`src/rtl/mic1_uart_io.sv`:
```
// Memory-mapped 8N1 UART for the mic1 SoC: RX bytes land in a small FIFO popped by
// reads of IO_ADDR, writes of IO_ADDR are serialised on ser_tx. Define MIC1_UART_LOOPBACK_EN to feed ser_tx back into RX.
module mic1_uart_io #(
  parameter int unsigned CLKS_PER_BIT = 16,
  parameter logic [31:0] IO_ADDR      = 32'hFFFF_FFFD,
  parameter logic [31:0] STAT_ADDR    = 32'hFFFF_FFFC,
  parameter int unsigned RX_DEPTH     = 4
) (
  input  logic        clk,
  input  logic        resetn,
  input  logic        ser_rx,
  output logic        ser_tx,
  input  logic        mem_read,
  input  logic        mem_write,
  input  logic [31:0] mem_addr,
  input  logic [31:0] mem_wdata,
  output logic        io_sel,
  output logic [31:0] io_rdata,
  output logic        rx_irq
);

  localparam int CW = $clog2(CLKS_PER_BIT);
  localparam int AW = $clog2(RX_DEPTH);
  localparam logic [CW-1:0] BIT_LAST  = CW'(CLKS_PER_BIT - 1);
  localparam logic [CW-1:0] HALF_LAST = CW'(CLKS_PER_BIT / 2 - 1);
  localparam logic [AW:0]   FIFO_FULL = (AW + 1)'(RX_DEPTH);

  typedef enum logic [2:0] {RX_IDLE, RX_START, RX_DATA, RX_STOP, RX_WAIT_HIGH} rx_state_t;
  typedef enum logic [1:0] {TX_IDLE, TX_START, TX_DATA, TX_STOP} tx_state_t;

  // Bus decode
  logic is_io, is_stat, io_read, stat_read, io_write;
  assign is_io     = (mem_addr == IO_ADDR);
  assign is_stat   = (mem_addr == STAT_ADDR);
  assign io_sel    = is_io | is_stat;
  assign io_read   = mem_read & is_io;
  assign stat_read = mem_read & is_stat;
  assign io_write  = mem_write & is_io;

  logic unused_wdata;
  assign unused_wdata = &{1'b0, mem_wdata[31:8]};

  logic rx_in;
`ifdef MIC1_UART_LOOPBACK_EN
  logic unused_ser_rx;
  assign unused_ser_rx = ser_rx;
  assign rx_in = ser_tx;
`else
  assign rx_in = ser_rx;
`endif

  logic rx_meta, rx_sync, rx_sync_d;
  // NOTE: sequential state uses non-blocking assignments so every flop samples pre-edge values.
  always_ff @(posedge clk or negedge resetn) begin
    if (!resetn) begin
      rx_meta   <= 1'b1;
      rx_sync   <= 1'b1;
      rx_sync_d <= 1'b1;
    end else begin
      rx_meta   <= rx_in;
      rx_sync   <= rx_meta;
      rx_sync_d <= rx_sync;
    end
  end

  // ---------------- RX FSM ----------------
  rx_state_t       rx_state, rx_next;
  logic [CW-1:0]   rx_cnt;
  logic [2:0]      rx_bit;
  logic [7:0]      rx_shift;
  logic            rx_push_req, frame_err_set;

  always_ff @(posedge clk or negedge resetn) begin
    if (!resetn) rx_state <= RX_IDLE;
    else         rx_state <= rx_next;
  end

  // NOTE: every output of this block gets a default first, so no path can infer a latch.
  always_comb begin
    rx_next       = rx_state;
    rx_push_req   = 1'b0;
    frame_err_set = 1'b0;
    case (rx_state)
      RX_IDLE:      if (rx_sync_d && !rx_sync) rx_next = RX_START;
      RX_START:     if (rx_cnt == HALF_LAST) rx_next = rx_sync ? RX_IDLE : RX_DATA;
      RX_DATA:      if (rx_cnt == BIT_LAST && rx_bit == 3'd7) rx_next = RX_STOP;
      RX_STOP:
        if (rx_cnt == BIT_LAST) begin
          if (rx_sync) begin
            rx_push_req = 1'b1;
            rx_next     = RX_IDLE;
          end else begin
            frame_err_set = 1'b1;
            rx_next       = RX_WAIT_HIGH;
          end
        end
      RX_WAIT_HIGH: if (rx_sync) rx_next = RX_IDLE;
      default:      rx_next = RX_IDLE;
    endcase
  end

  always_ff @(posedge clk or negedge resetn) begin
    if (!resetn) begin
      rx_cnt   <= '0;
      rx_bit   <= '0;
      rx_shift <= '0;
    end else begin
      case (rx_state)
        RX_START: rx_cnt <= (rx_cnt == HALF_LAST) ? '0 : rx_cnt + CW'(1);
        RX_DATA:
          if (rx_cnt == BIT_LAST) begin
            rx_cnt   <= '0;
            rx_bit   <= rx_bit + 3'd1;
            rx_shift <= {rx_sync, rx_shift[7:1]};
          end else begin
            rx_cnt <= rx_cnt + CW'(1);
          end
        RX_STOP:  rx_cnt <= rx_cnt + CW'(1);
        default: begin
          rx_cnt <= '0;
          rx_bit <= '0;
        end
      endcase
    end
  end

  // ---------------- RX FIFO ----------------
  logic [7:0]    fifo_mem [RX_DEPTH];
  logic [AW-1:0] wr_ptr, rd_ptr;
  logic [AW:0]   rx_count;
  logic          rx_avail, rx_full, pop, push, rx_overrun_set;

  assign rx_avail       = (rx_count != '0);
  assign rx_full        = (rx_count == FIFO_FULL);
  assign pop            = io_read & rx_avail;
  assign push           = rx_push_req & (~rx_full | pop);
  assign rx_overrun_set = rx_push_req & rx_full & ~pop;
  assign rx_irq         = rx_avail;

  // NOTE: the storage array is deliberately not reset; the pointers and count define validity.
  always_ff @(posedge clk) begin
    if (push) fifo_mem[wr_ptr] <= rx_shift;
  end

  always_ff @(posedge clk or negedge resetn) begin
    if (!resetn) begin
      wr_ptr   <= '0;
      rd_ptr   <= '0;
      rx_count <= '0;
    end else begin
      if (push) wr_ptr <= wr_ptr + AW'(1);
      if (pop)  rd_ptr <= rd_ptr + AW'(1);
      case ({push, pop})
        2'b10:   rx_count <= rx_count + (AW + 1)'(1);
        2'b01:   rx_count <= rx_count - (AW + 1)'(1);
        default: rx_count <= rx_count;
      endcase
    end
  end

  // ---------------- TX path ----------------
  tx_state_t     tx_state, tx_next;
  logic [CW-1:0] tx_cnt;
  logic [2:0]    tx_bit;
  logic [7:0]    tx_shift, hold_data;
  logic          hold_full, tx_load, tx_bit_end, tx_overrun_set;

  assign tx_bit_end     = (tx_cnt == BIT_LAST);
  assign tx_overrun_set = io_write & hold_full;

  always_ff @(posedge clk or negedge resetn) begin
    if (!resetn) tx_state <= TX_IDLE;
    else         tx_state <= tx_next;
  end

  // STOP hands straight over to START when a byte is waiting, so frames run gap-free.
  always_comb begin
    tx_next = tx_state;
    tx_load = 1'b0;
    case (tx_state)
      TX_IDLE:  if (hold_full) begin tx_next = TX_START; tx_load = 1'b1; end
      TX_START: if (tx_bit_end) tx_next = TX_DATA;
      TX_DATA:  if (tx_bit_end && tx_bit == 3'd7) tx_next = TX_STOP;
      TX_STOP:
        if (tx_bit_end) begin
          tx_next = TX_IDLE;
          if (hold_full) begin tx_next = TX_START; tx_load = 1'b1; end
        end
      default:  tx_next = TX_IDLE;
    endcase
  end

  always_ff @(posedge clk or negedge resetn) begin
    if (!resetn) begin
      tx_cnt   <= '0;
      tx_bit   <= '0;
      tx_shift <= '0;
      ser_tx   <= 1'b1;
    end else if (tx_load) begin
      tx_cnt   <= '0;
      tx_bit   <= '0;
      tx_shift <= hold_data;
      ser_tx   <= 1'b0;
    end else begin
      case (tx_state)
        TX_START:
          if (tx_bit_end) begin
            tx_cnt <= '0;
            ser_tx <= tx_shift[0];
          end else tx_cnt <= tx_cnt + CW'(1);
        TX_DATA:
          if (tx_bit_end) begin
            tx_cnt   <= '0;
            tx_bit   <= tx_bit + 3'd1;
            tx_shift <= {1'b0, tx_shift[7:1]};
            ser_tx   <= (tx_bit == 3'd7) ? 1'b1 : tx_shift[1];
          end else tx_cnt <= tx_cnt + CW'(1);
        TX_STOP:  tx_cnt <= tx_bit_end ? '0 : tx_cnt + CW'(1);
        default: begin
          tx_cnt <= '0;
          ser_tx <= 1'b1;
        end
      endcase
    end
  end

  always_ff @(posedge clk or negedge resetn) begin
    if (!resetn) begin
      hold_data <= '0;
      hold_full <= 1'b0;
    end else if (io_write && !hold_full) begin
      hold_data <= mem_wdata[7:0];
      hold_full <= 1'b1;
    end else if (tx_load) begin
      hold_full <= 1'b0;
    end
  end

  // ---------------- Status and read data ----------------
  logic frame_err, tx_overrun, rx_overrun;

  always_ff @(posedge clk or negedge resetn) begin
    if (!resetn) begin
      frame_err  <= 1'b0;
      tx_overrun <= 1'b0;
      rx_overrun <= 1'b0;
      io_rdata   <= '0;
    end else begin
      frame_err  <= frame_err_set  | (frame_err  & ~stat_read);
      tx_overrun <= tx_overrun_set | (tx_overrun & ~stat_read);
      rx_overrun <= rx_overrun_set | (rx_overrun & ~stat_read);
      if (io_read)
        io_rdata <= rx_avail ? {24'h0, fifo_mem[rd_ptr]} : 32'h0;
      else if (stat_read)
        io_rdata <= {27'h0, frame_err, tx_overrun, rx_overrun, ~hold_full, rx_avail};
    end
  end

endmodule

```
`config.mk`:
```
export PLATFORM = asap7
export DESIGN_NAME = mic1_uart_io
export DESIGN_NICKNAME = d
export VERILOG_FILES = /design/src/rtl/mic1_uart_io.sv
export SDC_FILE = /design/constraint.sdc
export NUM_CORES = 1
export LEC_CHECK = 0
export BUFFER_PORTS_ARGS = -buffer_cell BUFx2_ASAP7_75t_R
export CAP_MARGIN = 10
export CORE_ASPECT_RATIO = 0.9
export CORE_MARGIN = 1
export CORE_UTILIZATION = 55
export CORNER = TC
export CTS_CLUSTER_DIAMETER = 8
export DETAILED_ROUTE_END_ITERATION = 6
export PLACE_DENSITY = 0.87
export SLEW_MARGIN = 0
export SYNTH_ARGS = -nofsm -noshare
export SYNTH_HDL_FRONTEND = slang
export SYNTH_SLANG_ARGS = --single-unit
```
`constraint.sdc`:
```
# times in ps, capacitances in fF
create_clock -name clk -period 620 [get_ports clk]
set_input_delay 0 -clock clk [delete_from_list [all_inputs] [get_ports clk]]
set_output_delay 0 -clock clk [all_outputs]
set_load 2 [all_outputs]
```
After elaboration in Yosys (flattened, before gate mapping)
Memories as Yosys holds them, arrays and structs flattened.
Cells that the tools add are included.
{"block": "word_totals", "ff_bits": 90, "mem_bits_rw": 32, "elab_cells": 153, "n_memories": 1}
{"memory": "fifo_mem", "words": 4, "word_bits": 8, "read_ports": 1, "rd_ports_with_merged_regs": 0, "write_ports": 1, "line_no": "128", "source": "logic [7:0] fifo_mem [RX_DEPTH];"}
{"block": "classes", "n_addsub": 8, "eq_ne": 30, "mux": 50, "n_bitwise": 21, "n_reduce_logical": 22}
{"cell": "32-bit equality test, second input constant", "n": 2}
{"cell": "32-bit 2-to-1 mux", "n": 2}
{"cell": "8-bit 2-to-1 mux", "n": 4}
{"cell": "3-bit 2-to-1 mux", "n": 10}
{"cell": "2-bit inequality test, second input constant", "n": 11}
{"cell": "4-bit 2-to-1 mux", "n": 5}
{"cell": "1-bit 2-to-1 mux", "n": 17}
{"cell": "3-bit one-hot mux with 5 select lines", "n": 1}
{"cell": "3-bit equality test, second input constant", "n": 4}
{"cell": "3-bit one-hot mux with 2 select lines", "n": 2}
{"cell": "4-bit one-hot mux with 3 select lines", "n": 1}
{"cell": "1-bit bitwise AND", "n": 11}
{"cell": "2-bit 2-to-1 mux", "n": 5}
{"cell": "2-bit nonzero test", "n": 5}
{"cell": "3-bit by 1-bit adder with 3-bit output, second input constant", "n": 3}
{"cell": "4-bit by 1-bit adder with 4-bit output, second input constant", "n": 2}
{"cell": "4-bit equality test, second input constant", "n": 2}
{"cell": "2-bit one-hot mux with 4 select lines", "n": 1}
{"cell": "2-bit equality test, second input constant", "n": 3}
{"cell": "3-bit by 2-bit equality test with 1-bit output, second input constant", "n": 2}
{"cell": "3-bit inequality test, second input constant", "n": 2}
{"cell": "2-bit AND reduction", "n": 3}
{"cell": "1-bit inverter", "n": 5}
{"cell": "1-bit OR", "n": 5}
{"cell": "17 further kinds", "n": 23}

Logic depth before layout (Yosys ltp)
Gate-level depths: netlist (run 1).
{"block": "depth", "depth_word": 7, "mapped_depth": 8, "depth_no_buf": 6}

Worst setup path before layout (run 1)
No wires, ideal clock.
{"block": "synth_path", "kind": "flip-flop to flip-flop", "start": "reg rx_cnt[0]", "end": "mem fifo_mem[2][0]", "setup_time_ps": 20.7, "arrival_time_ps": 284.3, "required_time_ps": 599.3, "setup_slack_ps": 315.0, "stages_incl_launch_ff": 7, "path_buffers": 0, "synth_period_minus_slack_ps": 305.0, "cell_sequence": "DFFASRHQNx1 > OR4x1 > OR5x1 > OR3x1 > AO21x2 > AND2x2 > AOI21x1"}
{"block": "synth_via", "elab_chain_len": 6}
{"item": "start: declaration", "line_no": "68", "source": "logic [CW-1:0] rx_cnt;"}
{"item": "start signal: assignment", "line_no": "109", "source": "RX_START: rx_cnt <= (rx_cnt == HALF_LAST) ? '0 : rx_cnt + CW'(1);"}
{"item": "start signal: assignment", "line_no": "116", "source": "rx_cnt <= rx_cnt + CW'(1);"}
{"item": "start signal: assignment", "line_no": "118", "source": "RX_STOP: rx_cnt <= rx_cnt + CW'(1);"}
{"item": "4-bit equality test", "line_no": "88", "source": "if (rx_cnt == BIT_LAST) begin"}
{"item": "1-bit 2-to-1 mux", "line_no": "88"}
{"item": "1-bit 2-to-1 mux", "line_no": "83", "source": "case (rx_state)"}
{"item": "1-bit bitwise AND", "line_no": "136", "source": "assign push = rx_push_req & (~rx_full | pop);"}
{"item": "1-bit 2-to-1 mux", "line_no": "142", "source": "if (push) fifo_mem[wr_ptr] <= rx_shift;"}
{"item": "1-bit 2-to-1 mux (implied by the code)", "line_no": "142"}
{"item": "end: declaration", "line_no": "128"}
Every way passes these cells.

Final worst setup path (run 1)
{"block": "layout_path", "start": "reg rx_cnt[0]", "end": "mem fifo_mem[1][5]"}
The elaborated chain is that of the path after synthesis.

==> results of run 1 <==
==> registers in the layout, summed over array words and instances, names as in the netlist <==
signal      cells
fifo_mem       32
hold_data       8
io_rdata        8
rx_shift        8
tx_shift        8
rx_cnt          4
tx_cnt          4
rx_bit          3
rx_count        3
rx_state        3
tx_bit          3
rd_ptr          2
tx_state        2
wr_ptr          2
frame_err       1
hold_full       1
rx_meta         1
rx_overrun      1
rx_sync         1
rx_sync_d       1
ser_tx          1
tx_overrun      1
==> per-stage QoR <==
| step | setup WS, ps | cells | util (%) |
|---|---|---|---|
| final | 288 | 753 | 65.0 |
| after floorplan | 315 | 611 | - |
| after global placement | 298 | 695 | 61.1 |
| after CTS | 290 | 749 | 64.8 |
| after global routing | 282 | 753 | 65.0 |
| after detailed placement | 295 | 695 | 61.1 |
==> report_power, final <==
group          leakage [nW]  switching [mW]  internal [mW]
clock network          2.81          0.0649         0.0591
registers              17.8          0.0347          0.176
logic                  50.5          0.0363         0.0370
==> area by class of cell <==
cell class / instances / share of cell area (%)
Inverter: 51 / 2.60
Clock buffer: 13 / 2.11
Multi-Input combinational cell: 320 / 39.2
Timing Repair Buffer: 98 / 8.35
Sequential cell: 98 / 40.1
Tie cell: 90 / 4.59
Clock inverter: 3 / 0.374
Tap cell: 80 / 2.72
==> cell usage after synthesis, drive strengths merged, types with 5 or more instances <==
cell       count  share of area [%]
NOR2          10                1.2
BUF           52                5.2
OA211         23                3.6
XOR2           5                1.1
OR3           19                2.2
AND4          17                2.3
OA22           7                1.4
INV           51                3.0
AND5           7                1.6
DFFASRHQN     66                 34
XNOR2          7                1.5
AND3          21                2.5
AO21          20                2.4
OA21          26                3.6
NAND2         38                4.7
AOI21         41                6.5
OAI21         14                2.2
DFFHQN        32                 13
AND2          47                5.5
==> kinds of logic (layout without fill, tap and decap cells) <==
family,count (synthesis),count (layout),share of synthesized area [%]
other,2,90,0.118
AND/OR/NAND/NOR,171,171,21.9
buffers and inverters,103,165,8.24
AO/OA/AOI/OAI,137,137,20.8
flip-flops,98,98,46.4
XOR/XNOR,12,12,2.64
==> metal layers <==
metal  track usage, %  up-vias  part of all wire (%)  wire (um)
M1                  -     1951                     -          -
M2               20.6     2749                    35        469
M3               18.4      356                    49        651
M4               2.68       49                    13        170
M5               3.30        0                   3.5         47
M6                  0        0                     0          0
M7                  0        -                     0          0
==> worst register-to-register path: stages, from the launching register on <==
cell	delay, ps
DFFASRHQNx1	81
OR4x1	56
OR5x1	68
OR3x1	36
AO21x2	36
AND2x2	28
AOI21x1	14
==> how the worst max path moves through the flow <==
stage                                    from                  endpoint  slack (ps)  depth (start not counted)
final                     rx_cnt[0]$_DFF_PN0_  fifo_mem[1][5]$_DFFE_PP_         288                          6
after global placement    rx_cnt[3]$_DFF_PN0_  fifo_mem[1][6]$_DFFE_PP_         298                          6
after CTS                 rx_cnt[3]$_DFF_PN0_  fifo_mem[1][5]$_DFFE_PP_         290                          6
after detailed placement  rx_cnt[3]$_DFF_PN0_  fifo_mem[1][5]$_DFFE_PP_         295                          6
after global routing      rx_cnt[3]$_DFF_PN0_  fifo_mem[1][5]$_DFFE_PP_         282                          6
after floorplan           rx_cnt[0]$_DFF_PN0_  fifo_mem[2][0]$_DFFE_PP_         315                          6
==> key figures, run 1 <==
Routing
  • DRT Pass-1 Iters: 3
  • WL per Instance: 1.78 um
  • Vias per cell: between 6 and 7
  • DRT iter0 DRCs: roughly 150
  • Post-route ant nets: 0
  • Post-route DRC: 0
  • Final WL: between 1 and 1.5 mm
  • Routed via count: a little over 5000

Logic synthesis
  • Async set-or-reset flop fraction in the synthesized netlist: between 60% and 70%
  • Post-synthesis cell count: between 500 and 600
  • Post-synth top flop: DFFASRHQNx1
  • Synthesized flop and latch total: 98
  • Synth cell types: 36
  • Syn avg cell area: 0.142 sq um
  • Post-synthesis cell area: approximately 74 sq um
  • Synth Warn #: 1
  • Sequential fraction of the synthesis area: 46.4%

Final layout
  • Final Cell Area: around 86 sq um
  • Register area: between 30 and 40 sq um
  • Multi-input gate area: roughly 34 sq um
  • Area growth from synthesis to layout: 15.6%
  • Commonest non-fill, non-tap cells in the layout: BUFx2 (98), DFFASRHQNx1 (66), TIEHIx1 (66)
  • Final net count: between 700 and 800
  • # fillers: 600
  • Number of antenna diodes: 0
  • Commonest non-fill, non-tap cell in the layout: BUFx2
  • Share of cells above drive strength 1: around 36%

STA
  • Layout Skew: around 4.9 ps
  • Top achievable clock speed: approximately 3.0 GHz
  • Period utilization: 53.6%
  • Final TNS setup: 0 ps
  • Final setup vio count: 0
  • Max-slew violations: 0
  • Fin Hold WS: slightly above 3 ps
  • Final Hold Vio Count: 0
  • Slew Limit Headroom: 15.0%
  • Worst-Margin Slew: ~270 ps
  • Post-route minimum period: between 300 and 400 ps
  • RSZ-0062 raised after global routing: false

Pwr
  • Power per standard cell area: 4770 nW/um^2
  • VDD IR max: 2060 uV
  • Pwr Total: 0.409 mW
  • P_leak: between 70 and 80 nW

Placement
  • GPL Wtd Cong: around 0.58
  • IO Port Bufs: 55
  • Post-Place Cell Area: between 80 and 90 sq um
  • Post-DP HPWL: 948 um

Clocking
  • Clock slew at reported path FFs: roughly 29 ps
  • Root Driver: BUFx4
  • Post-CTS Hold Fix Bufs: 38
  • Post-CTS Setup Inserts: 0
  • CTS sink count: roughly 100
  • Num CTS Buffers: 9
  • Clk Latency, worst-skew pair: 67 ps
  • CTS Buffer Depth: 2
  • CTS tree: built
  • Post-CTS resize count: 0
  • Clock H-tree levels: 3

Global route
  • Largest net degree at the start of global routing: 38
  • First-pass GRT wire length: roughly 2.2 mm
  • Grt ovf: 0
  • Vias in the first global route: 4820
  • Tot GR Track Use: ~9.1%

Critical path
  • R2R cell count: 6
  • Worst-path maximum fanout: 8
  • Largest stage delay, worst path: 81 ps
  • Worst EP required: 672 ps
  • Critical path's slowest cell: DFFASRHQNx1
  • Crit path DAT: 384 ps
  • Reg2reg setup slack: 288 ps
  • Worst setup EP type: register
  • CP Class: register to register
  • Worst r2r dst: fifo_mem[1][5]$_DFFE_PP_
  • FF-to-FF Start: rx_cnt[0]$_DFF_PN0_
  • Startpoint types: register
  • Worst path top cell family by delay: simple AND/OR/NAND/NOR gates
  • CP Buf/Inv Count: 0
  • CP cell instances: OR4x1, OR5x1, OR3x1, AO21x2, AND2x2, AOI21x1

Floorplan
  • Row count: 40
  • Initial core utilization: between 50% and 60%
  • Die area: ~190 sq um
  • Core area: between 100 and 150 sq um
  • Die H: between 10 and 15 um
  • Die Wd: ~14 um
  • I/O pin count: roughly 100

Worst hold path
  • Hold Crit Endpoint: hold_data[0]$_DFFE_PN0P_
  • Hold path depth: 5
  • Worst hold-check path type: input port to register
  • Hold Startpoint: mem_wdata[0]

Flow run
  • Max-cap viol count: 0

Outcome
  • Status: finished, final reports clean
No activity file was read; power rests on OpenSTA's default activity.
==> inputs of run 2 (changes only) <==
clock period = 335 ps   (was 620 ps; I/O delays follow)
==> key figures, run 2 (synthesized netlist as in run 1, its figures left out) <==
Clocking
  • Clock slew at reported path FFs: 28 ps (about the same)
  • Post-CTS resize count: 0 (unchanged)
  • Post-CTS Setup Inserts: 0 (unchanged)
  • Root Driver: BUFx4
  • CTS sink count: 98 (unchanged)
  • Clk Latency, worst-skew pair: 67 ps (about the same)
  • Clock H-tree levels: 3 (unchanged)
  • CTS tree: built
  • CTS Buffer Depth: 2 (unchanged)
  • Num CTS Buffers: 9 (unchanged)

STA
  • Layout Skew: 4.84 ps (-0.107 ps)
  • Final Hold Vio Count: 0 (unchanged)
  • Post-route minimum period: 312 ps (-20.0 ps)
  • Top achievable clock speed: 3.20 GHz (+6.4%)
  • Period utilization: 93.2% (+40 points)
  • Fin worst setup slack: 22.8 ps (-265 ps)
  • Max-slew violations: 0 (unchanged)
  • Worst-Margin Slew: 141 ps (-131 ps)
  • Slew Limit Headroom: 55.9% (+41 points)
  • Final TNS setup: 0 ps (unchanged)
  • RSZ-0062 raised after global routing: false
  • Final setup vio count: 0 (unchanged)

Floorplan
  • Die H: 13.0 um (unchanged)
  • Row count: 40 (unchanged)
  • Core area: 132 sq um (unchanged)
  • Initial core utilization: 56.2% (unchanged)
  • Die area: 185 sq um (unchanged)
  • I/O pin count: 104 (unchanged)
  • Die Wd: 14.2 um (unchanged)

Final layout
  • Number of antenna diodes: 0 (unchanged)
  • Commonest non-fill, non-tap cells in the layout: BUFx2 (100), DFFASRHQNx1 (66), TIEHIx1 (66)
  • Register name with the most flops: fifo_mem
  • Share of cells above drive strength 1: 37.0% (+1.3 points)
  • Area growth from synthesis to layout: 17.1%
  • Commonest non-fill, non-tap cell in the layout: BUFx2
  • Final net count: 751 (+1.9%)
  • Max FFs per register: 32 (unchanged)

Routing
  • Vias per cell: 6.78 (about the same)
  • M3 routed WL: 665 um (+2.2%)
  • DRT Pass-1 Iters: 4 (+1)
  • DRT iter0 DRCs: 134 (-12%)
  • Post-route DRC: 0 (unchanged)
  • WL per Instance: 1.75 um (-1.5%)
  • Routed via count: 5202 (+1.9%)
  • Wl on M2: 467 um (-0.43%)
  • M4 wire length: 167 um (-1.8%)
  • Post-route ant nets: 0 (unchanged)
  • Final WL: 1.34 mm (+0.37%)

Global route
  • Largest net degree at the start of global routing: 34 (-11%)
  • First-pass GRT wire length: 2.20 mm (+0.59%)
  • Grt ovf: 0 (unchanged)
  • Vias in the first global route: 4981 (+3.3%)
  • Tot GR Track Use: 9.13% (about the same)

Critical path
  • Crit path DAT: 365 ps (-19 ps)
  • Startpoint types: register
  • Reg2reg setup slack: 23 ps (-265 ps)
  • Worst r2r dst: fifo_mem[0][0]$_DFFE_PP_
  • Worst setup EP type: register
  • CP Class: register to register
  • FF-to-FF Start: rx_cnt[0]$_DFF_PN0_
  • Worst-path maximum fanout: 8 (unchanged)
  • R2R cell count: 6 (unchanged)
  • Worst EP required: 388 ps (-284 ps)

Pwr
  • P_leak: 72.8 nW (+2.4%)
  • VDD IR max: 4390 uV (+110%)
  • Power per standard cell area: 8770 nW/um^2 (+84%)

Placement
  • GPL Wtd Cong: 0.581 (+0.36%)
  • IO Port Bufs: 55 (unchanged)
  • Post-DP HPWL: 992 um (+4.7%)
  • DP Worst Slack: 27.1 ps (-268 ps)

Worst hold path
  • Hold Startpoint: mem_wdata[3]
  • Worst hold-check path type: input port to register
  • Hold path depth: 5 (unchanged)
  • Hold Crit Endpoint: hold_data[3]$_DFFE_PN0P_

Flow run
  • Max-cap viol count: 0 (unchanged)

Outcome
  • Status: finished, final reports clean
## run 2: changes by cell type in the layout (fill, tap and decap cells not counted), sizes merged
cell / change
INV: +1
BUF: +13
## run 2: power by group
| group | total (mW) | internal (mW) | switching (mW) | leakage (nW) |
|---|---|---|---|---|
| registers | 0.381 | 0.327 | 0.0547 | 17.8 |
| logic | 0.162 | 0.0817 | 0.0802 | 52.5 |
| clock network | 0.217 | 0.0978 | 0.120 | 2.56 |
| total | 0.761 | 0.506 | 0.255 | 72.8 |
## run 2: stage by stage
stage | power, mW | cells | utilization [%] | instance area, sq um | hold WS [ps]
2_1_floorplan | 0.517 | 611 | - | 78.0 | -26.7
3_3_place_gp | 0.539 | 707 | 61.9 | 81.6 | 5.49
3_5_place_dp | 0.544 | 707 | 61.9 | 81.6 | 5.48
4_1_cts | 0.759 | 763 | 65.6 | 86.5 | 0.198
5_1_grt | 0.783 | 767 | 65.8 | 86.8 | 0.115
6_report | 0.761 | 767 | 65.8 | 86.8 | 3.42
## run 2: repair_timing
item	in CTS	in global routing
hold buffers	40	4
setup endpoints to repair	0	0
endpoints found under the hold margin	50	4
## run 2: layout make-up
type                            count  area, sq um
Fill cell                         584         45.1
Sequential cell                    98         34.4
Multi-Input combinational cell    320         33.6
Timing Repair Buffer              112         8.35
Tie cell                           90         3.94
Tap cell                           80         2.33
Inverter                           51         2.23
Clock buffer                       12         1.60
Clock inverter                      4        0.379
## run 2: how the worst max path moves through the flow
stage                        start  depth (start not counted)                       end
6_report       rx_cnt[0]$_DFF_PN0_                          6  fifo_mem[0][0]$_DFFE_PP_
5_1_grt        rx_cnt[0]$_DFF_PN0_                          6  fifo_mem[0][7]$_DFFE_PP_
4_1_cts        rx_cnt[0]$_DFF_PN0_                          6  fifo_mem[0][5]$_DFFE_PP_
3_5_place_dp   rx_cnt[3]$_DFF_PN0_                          6  fifo_mem[0][0]$_DFFE_PP_
3_3_place_gp   rx_cnt[3]$_DFF_PN0_                          6  fifo_mem[0][5]$_DFFE_PP_
2_1_floorplan  rx_cnt[0]$_DFF_PN0_                          6  fifo_mem[2][0]$_DFFE_PP_
## run 2: metal layers
layer | global-route usage, % | vias to the layer above | part of all wire [%]
M1 | - | 1979 | -
M2 | 20.1 | 2834 | 35
M3 | 18.8 | 338 | 49
M4 | 2.87 | 51 | 12
M5 | 3.08 | 0 | 3.3
M6 | 0 | 0 | 0
M7 | 0 | - | 0
## run 2: worst max-delay path, cell delays in order, from the launching register on
cell	delay, ps
DFFASRHQNx1	67
OR4x1	52
OR5x1	67
OR3x1	36
AO21x2	37
AND2x2	27
AOI21x1	12
==> inputs of run 3 (changes only) <==
CELL_PAD_IN_SITES_DETAIL_PLACEMENT = 0   (was not set)
CELL_PAD_IN_SITES_GLOBAL_PLACEMENT = 1   (was not set)
CORE_UTILIZATION = 45   (was 55)
PLACE_DENSITY = not set   (was 0.87)
PLACE_DENSITY_LB_ADDON = 0.1   (was not set)
==> key figures, run 3 (synthesized netlist as in run 1, its figures left out) <==
Outcome
  • Status: finished, final reports clean

Global route
  • Largest net degree at the start of global routing: 34 (unchanged)
  • Grt ovf: 0 (unchanged)
  • Tot GR Track Use: 8.09% (-1.0 points)
  • First-pass GRT wire length: 2.31 mm (+5.0%)
  • Vias in the first global route: 4828 (-3.1%)

Final layout
  • Register name with the most flops: fifo_mem
  • Final net count: 757 (+0.80%)
  • Commonest non-fill, non-tap cells in the layout: BUFx2 (103), DFFASRHQNx1 (66), TIEHIx1 (66)
  • # fillers: 905 (+55%)
  • Multi-input gate area: 33.6 sq um (unchanged)
  • Register area: 34.4 sq um (unchanged)
  • Fin cells: 781 (+1.8%)
  • Share of cells above drive strength 1: 37.5% (+0.55 points)
  • Area growth from synthesis to layout: 18.1%
  • Commonest non-fill, non-tap cell in the layout: BUFx2
  • Number of antenna diodes: 0 (unchanged)
  • Max FFs per register: 32 (unchanged)

Clocking
  • Post-CTS resize count: 0 (unchanged)
  • CTS Buffer Depth: 2 (unchanged)
  • Clk Latency, worst-skew pair: 66 ps (about the same)
  • Clock slew at reported path FFs: 30 ps (+2 ps)
  • Root Driver: BUFx4
  • CTS tree: built
  • CTS sink count: 98 (unchanged)
  • Num CTS Buffers: 9 (unchanged)
  • Post-CTS Setup Inserts: 0 (unchanged)
  • Clock H-tree levels: 3 (unchanged)
  • Post-CTS Hold Fix Bufs: 45 (+13%)

Floorplan
  • Row count: 44 (+10%)
  • Initial core utilization: 46.2% (-10 points)
  • Die H: 14.2 um (+8.9%)
  • Core area: 160 sq um (+22%)
  • Die Wd: 15.5 um (+9.1%)
  • I/O pin count: 104 (unchanged)
  • Die area: 220 sq um (+19%)

Pwr
  • Pwr Total: 0.770 mW (+1.2%)
  • P_leak: 73.7 nW (+1.2%)
  • Sw power: 0.256 mW (+0.57%)
  • Combinational fraction of design power: 21.3% (about the same)
  • Net Sw Frac: 33.3% (-0.20 points)
  • Power per standard cell area: 8790 nW/um^2 (+0.24%)
  • Int Pwr: 0.513 mW (+1.5%)
  • VDD IR max: 3540 uV (-19%)
  • Seq pwr share: 49.6% (-0.5 points)
  • Clock Power Share: 29.1% (+0.5 points)

Worst hold path
  • Hold Startpoint: mem_addr[3]
  • Hold path depth: 4 (-1)
  • Hold Crit Endpoint: hold_full$_DFFE_PN0P_
  • Worst hold-check path type: input port to register

STA
  • Final Hold Vio Count: 0 (unchanged)
  • Final TNS setup: 0 ps (unchanged)
  • Layout Skew: 4.70 ps (-0.135 ps)
  • Post-route minimum period: 316 ps (+3.71 ps)
  • Max-slew violations: 0 (unchanged)
  • Slew Limit Headroom: 55.7% (-0.21 points)
  • Final setup vio count: 0 (unchanged)
  • Period utilization: 94.3% (+1.1 points)
  • Top achievable clock speed: 3.17 GHz (-1.2%)
  • RSZ-0062 raised after global routing: false
  • Worst-Margin Slew: 142 ps (+0.688 ps)
  • Fin Hold WS: 4.77 ps (+1.36 ps)

Critical path
  • CP Class: register to register
  • R2R cell count: 6 (unchanged)
  • Worst setup EP type: register
  • Worst path top cell family by delay: simple AND/OR/NAND/NOR gates
  • CP Buf/Inv Count: 0 (unchanged)
  • Critical path's slowest cell: OR5x1
  • Worst r2r dst: fifo_mem[0][6]$_DFFE_PP_
  • Largest stage delay, worst path: 68 ps (about the same)
  • FF-to-FF Start: rx_cnt[0]$_DFF_PN0_
  • CP startpoint: rx_cnt[0]$_DFF_PN0_
  • Reg2reg setup slack: 19 ps (-4 ps)
  • Worst EP required: 387 ps (about the same)
  • CP cell instances: OR4x1, OR5x1, OR3x1, AO21x2, AND2x2, AOI21x1
  • Startpoint types: register
  • Crit path DAT: 368 ps (+3 ps)
  • Worst-path maximum fanout: 8 (unchanged)

Routing
  • Post-route ant nets: 0 (unchanged)
  • Final WL: 1.38 mm (+2.5%)
  • DRT iter0 DRCs: 116 (-13%)
  • Post-route DRC: 0 (unchanged)
  • Routed via count: 5114 (-1.7%)
  • WL per Instance: 1.76 um (+0.69%)
  • DRT Pass-1 Iters: 4 (unchanged)
  • Vias per cell: 6.55 (-3.5%)

Placement
  • IO Port Bufs: 55 (unchanged)
  • Placed Cells: 717 (+1.4%)
  • Post-DP HPWL: 1.01 mm (+1.8%)
  • GPL Wtd Cong: 0.567 (-2.4%)

Flow run
  • Max-cap viol count: 0 (unchanged)
run 3: cell count changes in the layout (fill, tap and decap cells not counted):
cell,change
BUFx2,+3
BUFx10,+1
BUFx3,+1
BUFx4,+1
BUFx6f,+1
BUFx8,-1
INVx5,+1
INVx6,-1
run 3: power by group through the flow:
stage | logic, mW | registers, mW | clock network (mW)
after floorplan | 0.160 | 0.357 | 0
after detailed placement | 0.155 | 0.393 | 0
after global routing | 0.172 | 0.385 | 0.238
final | 0.164 | 0.382 | 0.224
after CTS | 0.163 | 0.382 | 0.228
after global placement | 0.153 | 0.392 | 0
run 3: per-layer routing:
layer  wire length, um  GRT usage, %  vias up
M7                   0             0        -
M1                   -             -     1992
M4                 120          2.63       30
M2                 607          20.1     2831
M3                 617          15.0      261
M6                   0             0        0
M5                  32          1.87        0
run 3: worst min-delay path: cells and delay by family:
kind,cells,cell delay (ps)
and+or+nand+nor,2,48
AOI/OAI and AO/OA,1,24
buffers and inverters,1,16
run 3: layout make-up:
cell class                 instances  share of cell area, %
timing repair buffer             118                   10.1
sequential                        98                   39.2
tie                               90                   4.50
tap                               88                   2.93
inverter                          51                   2.55
clock buffer                      12                   1.90
multi-input combinational        320                   38.3
clock inverter                     4                  0.416
run 3: worst max path at each step:
stage | slack (ps) | depth (start not counted) | endpoint
5_1_grt | 12 | 6 | fifo_mem[0][0]$_DFFE_PP_
3_5_place_dp | 25 | 6 | fifo_mem[0][5]$_DFFE_PP_
2_1_floorplan | 30 | 6 | fifo_mem[2][0]$_DFFE_PP_
3_3_place_gp | 25 | 6 | fifo_mem[0][5]$_DFFE_PP_
4_1_cts | 22 | 6 | fifo_mem[1][4]$_DFFE_PP_
6_report | 19 | 6 | fifo_mem[0][6]$_DFFE_PP_
run 3: metrics by stage:
stage | setup WS, ps | cell area, sq um | utilization, %
6_report | 19.1 | 87.6 | 54.6
5_1_grt | 12.0 | 87.6 | 54.6
4_1_cts | 21.9 | 87.3 | 54.5
3_5_place_dp | 25.0 | 82.0 | 51.1
3_3_place_gp | 24.5 | 82.0 | 51.1
2_1_floorplan | 30.0 | 78.0 | -
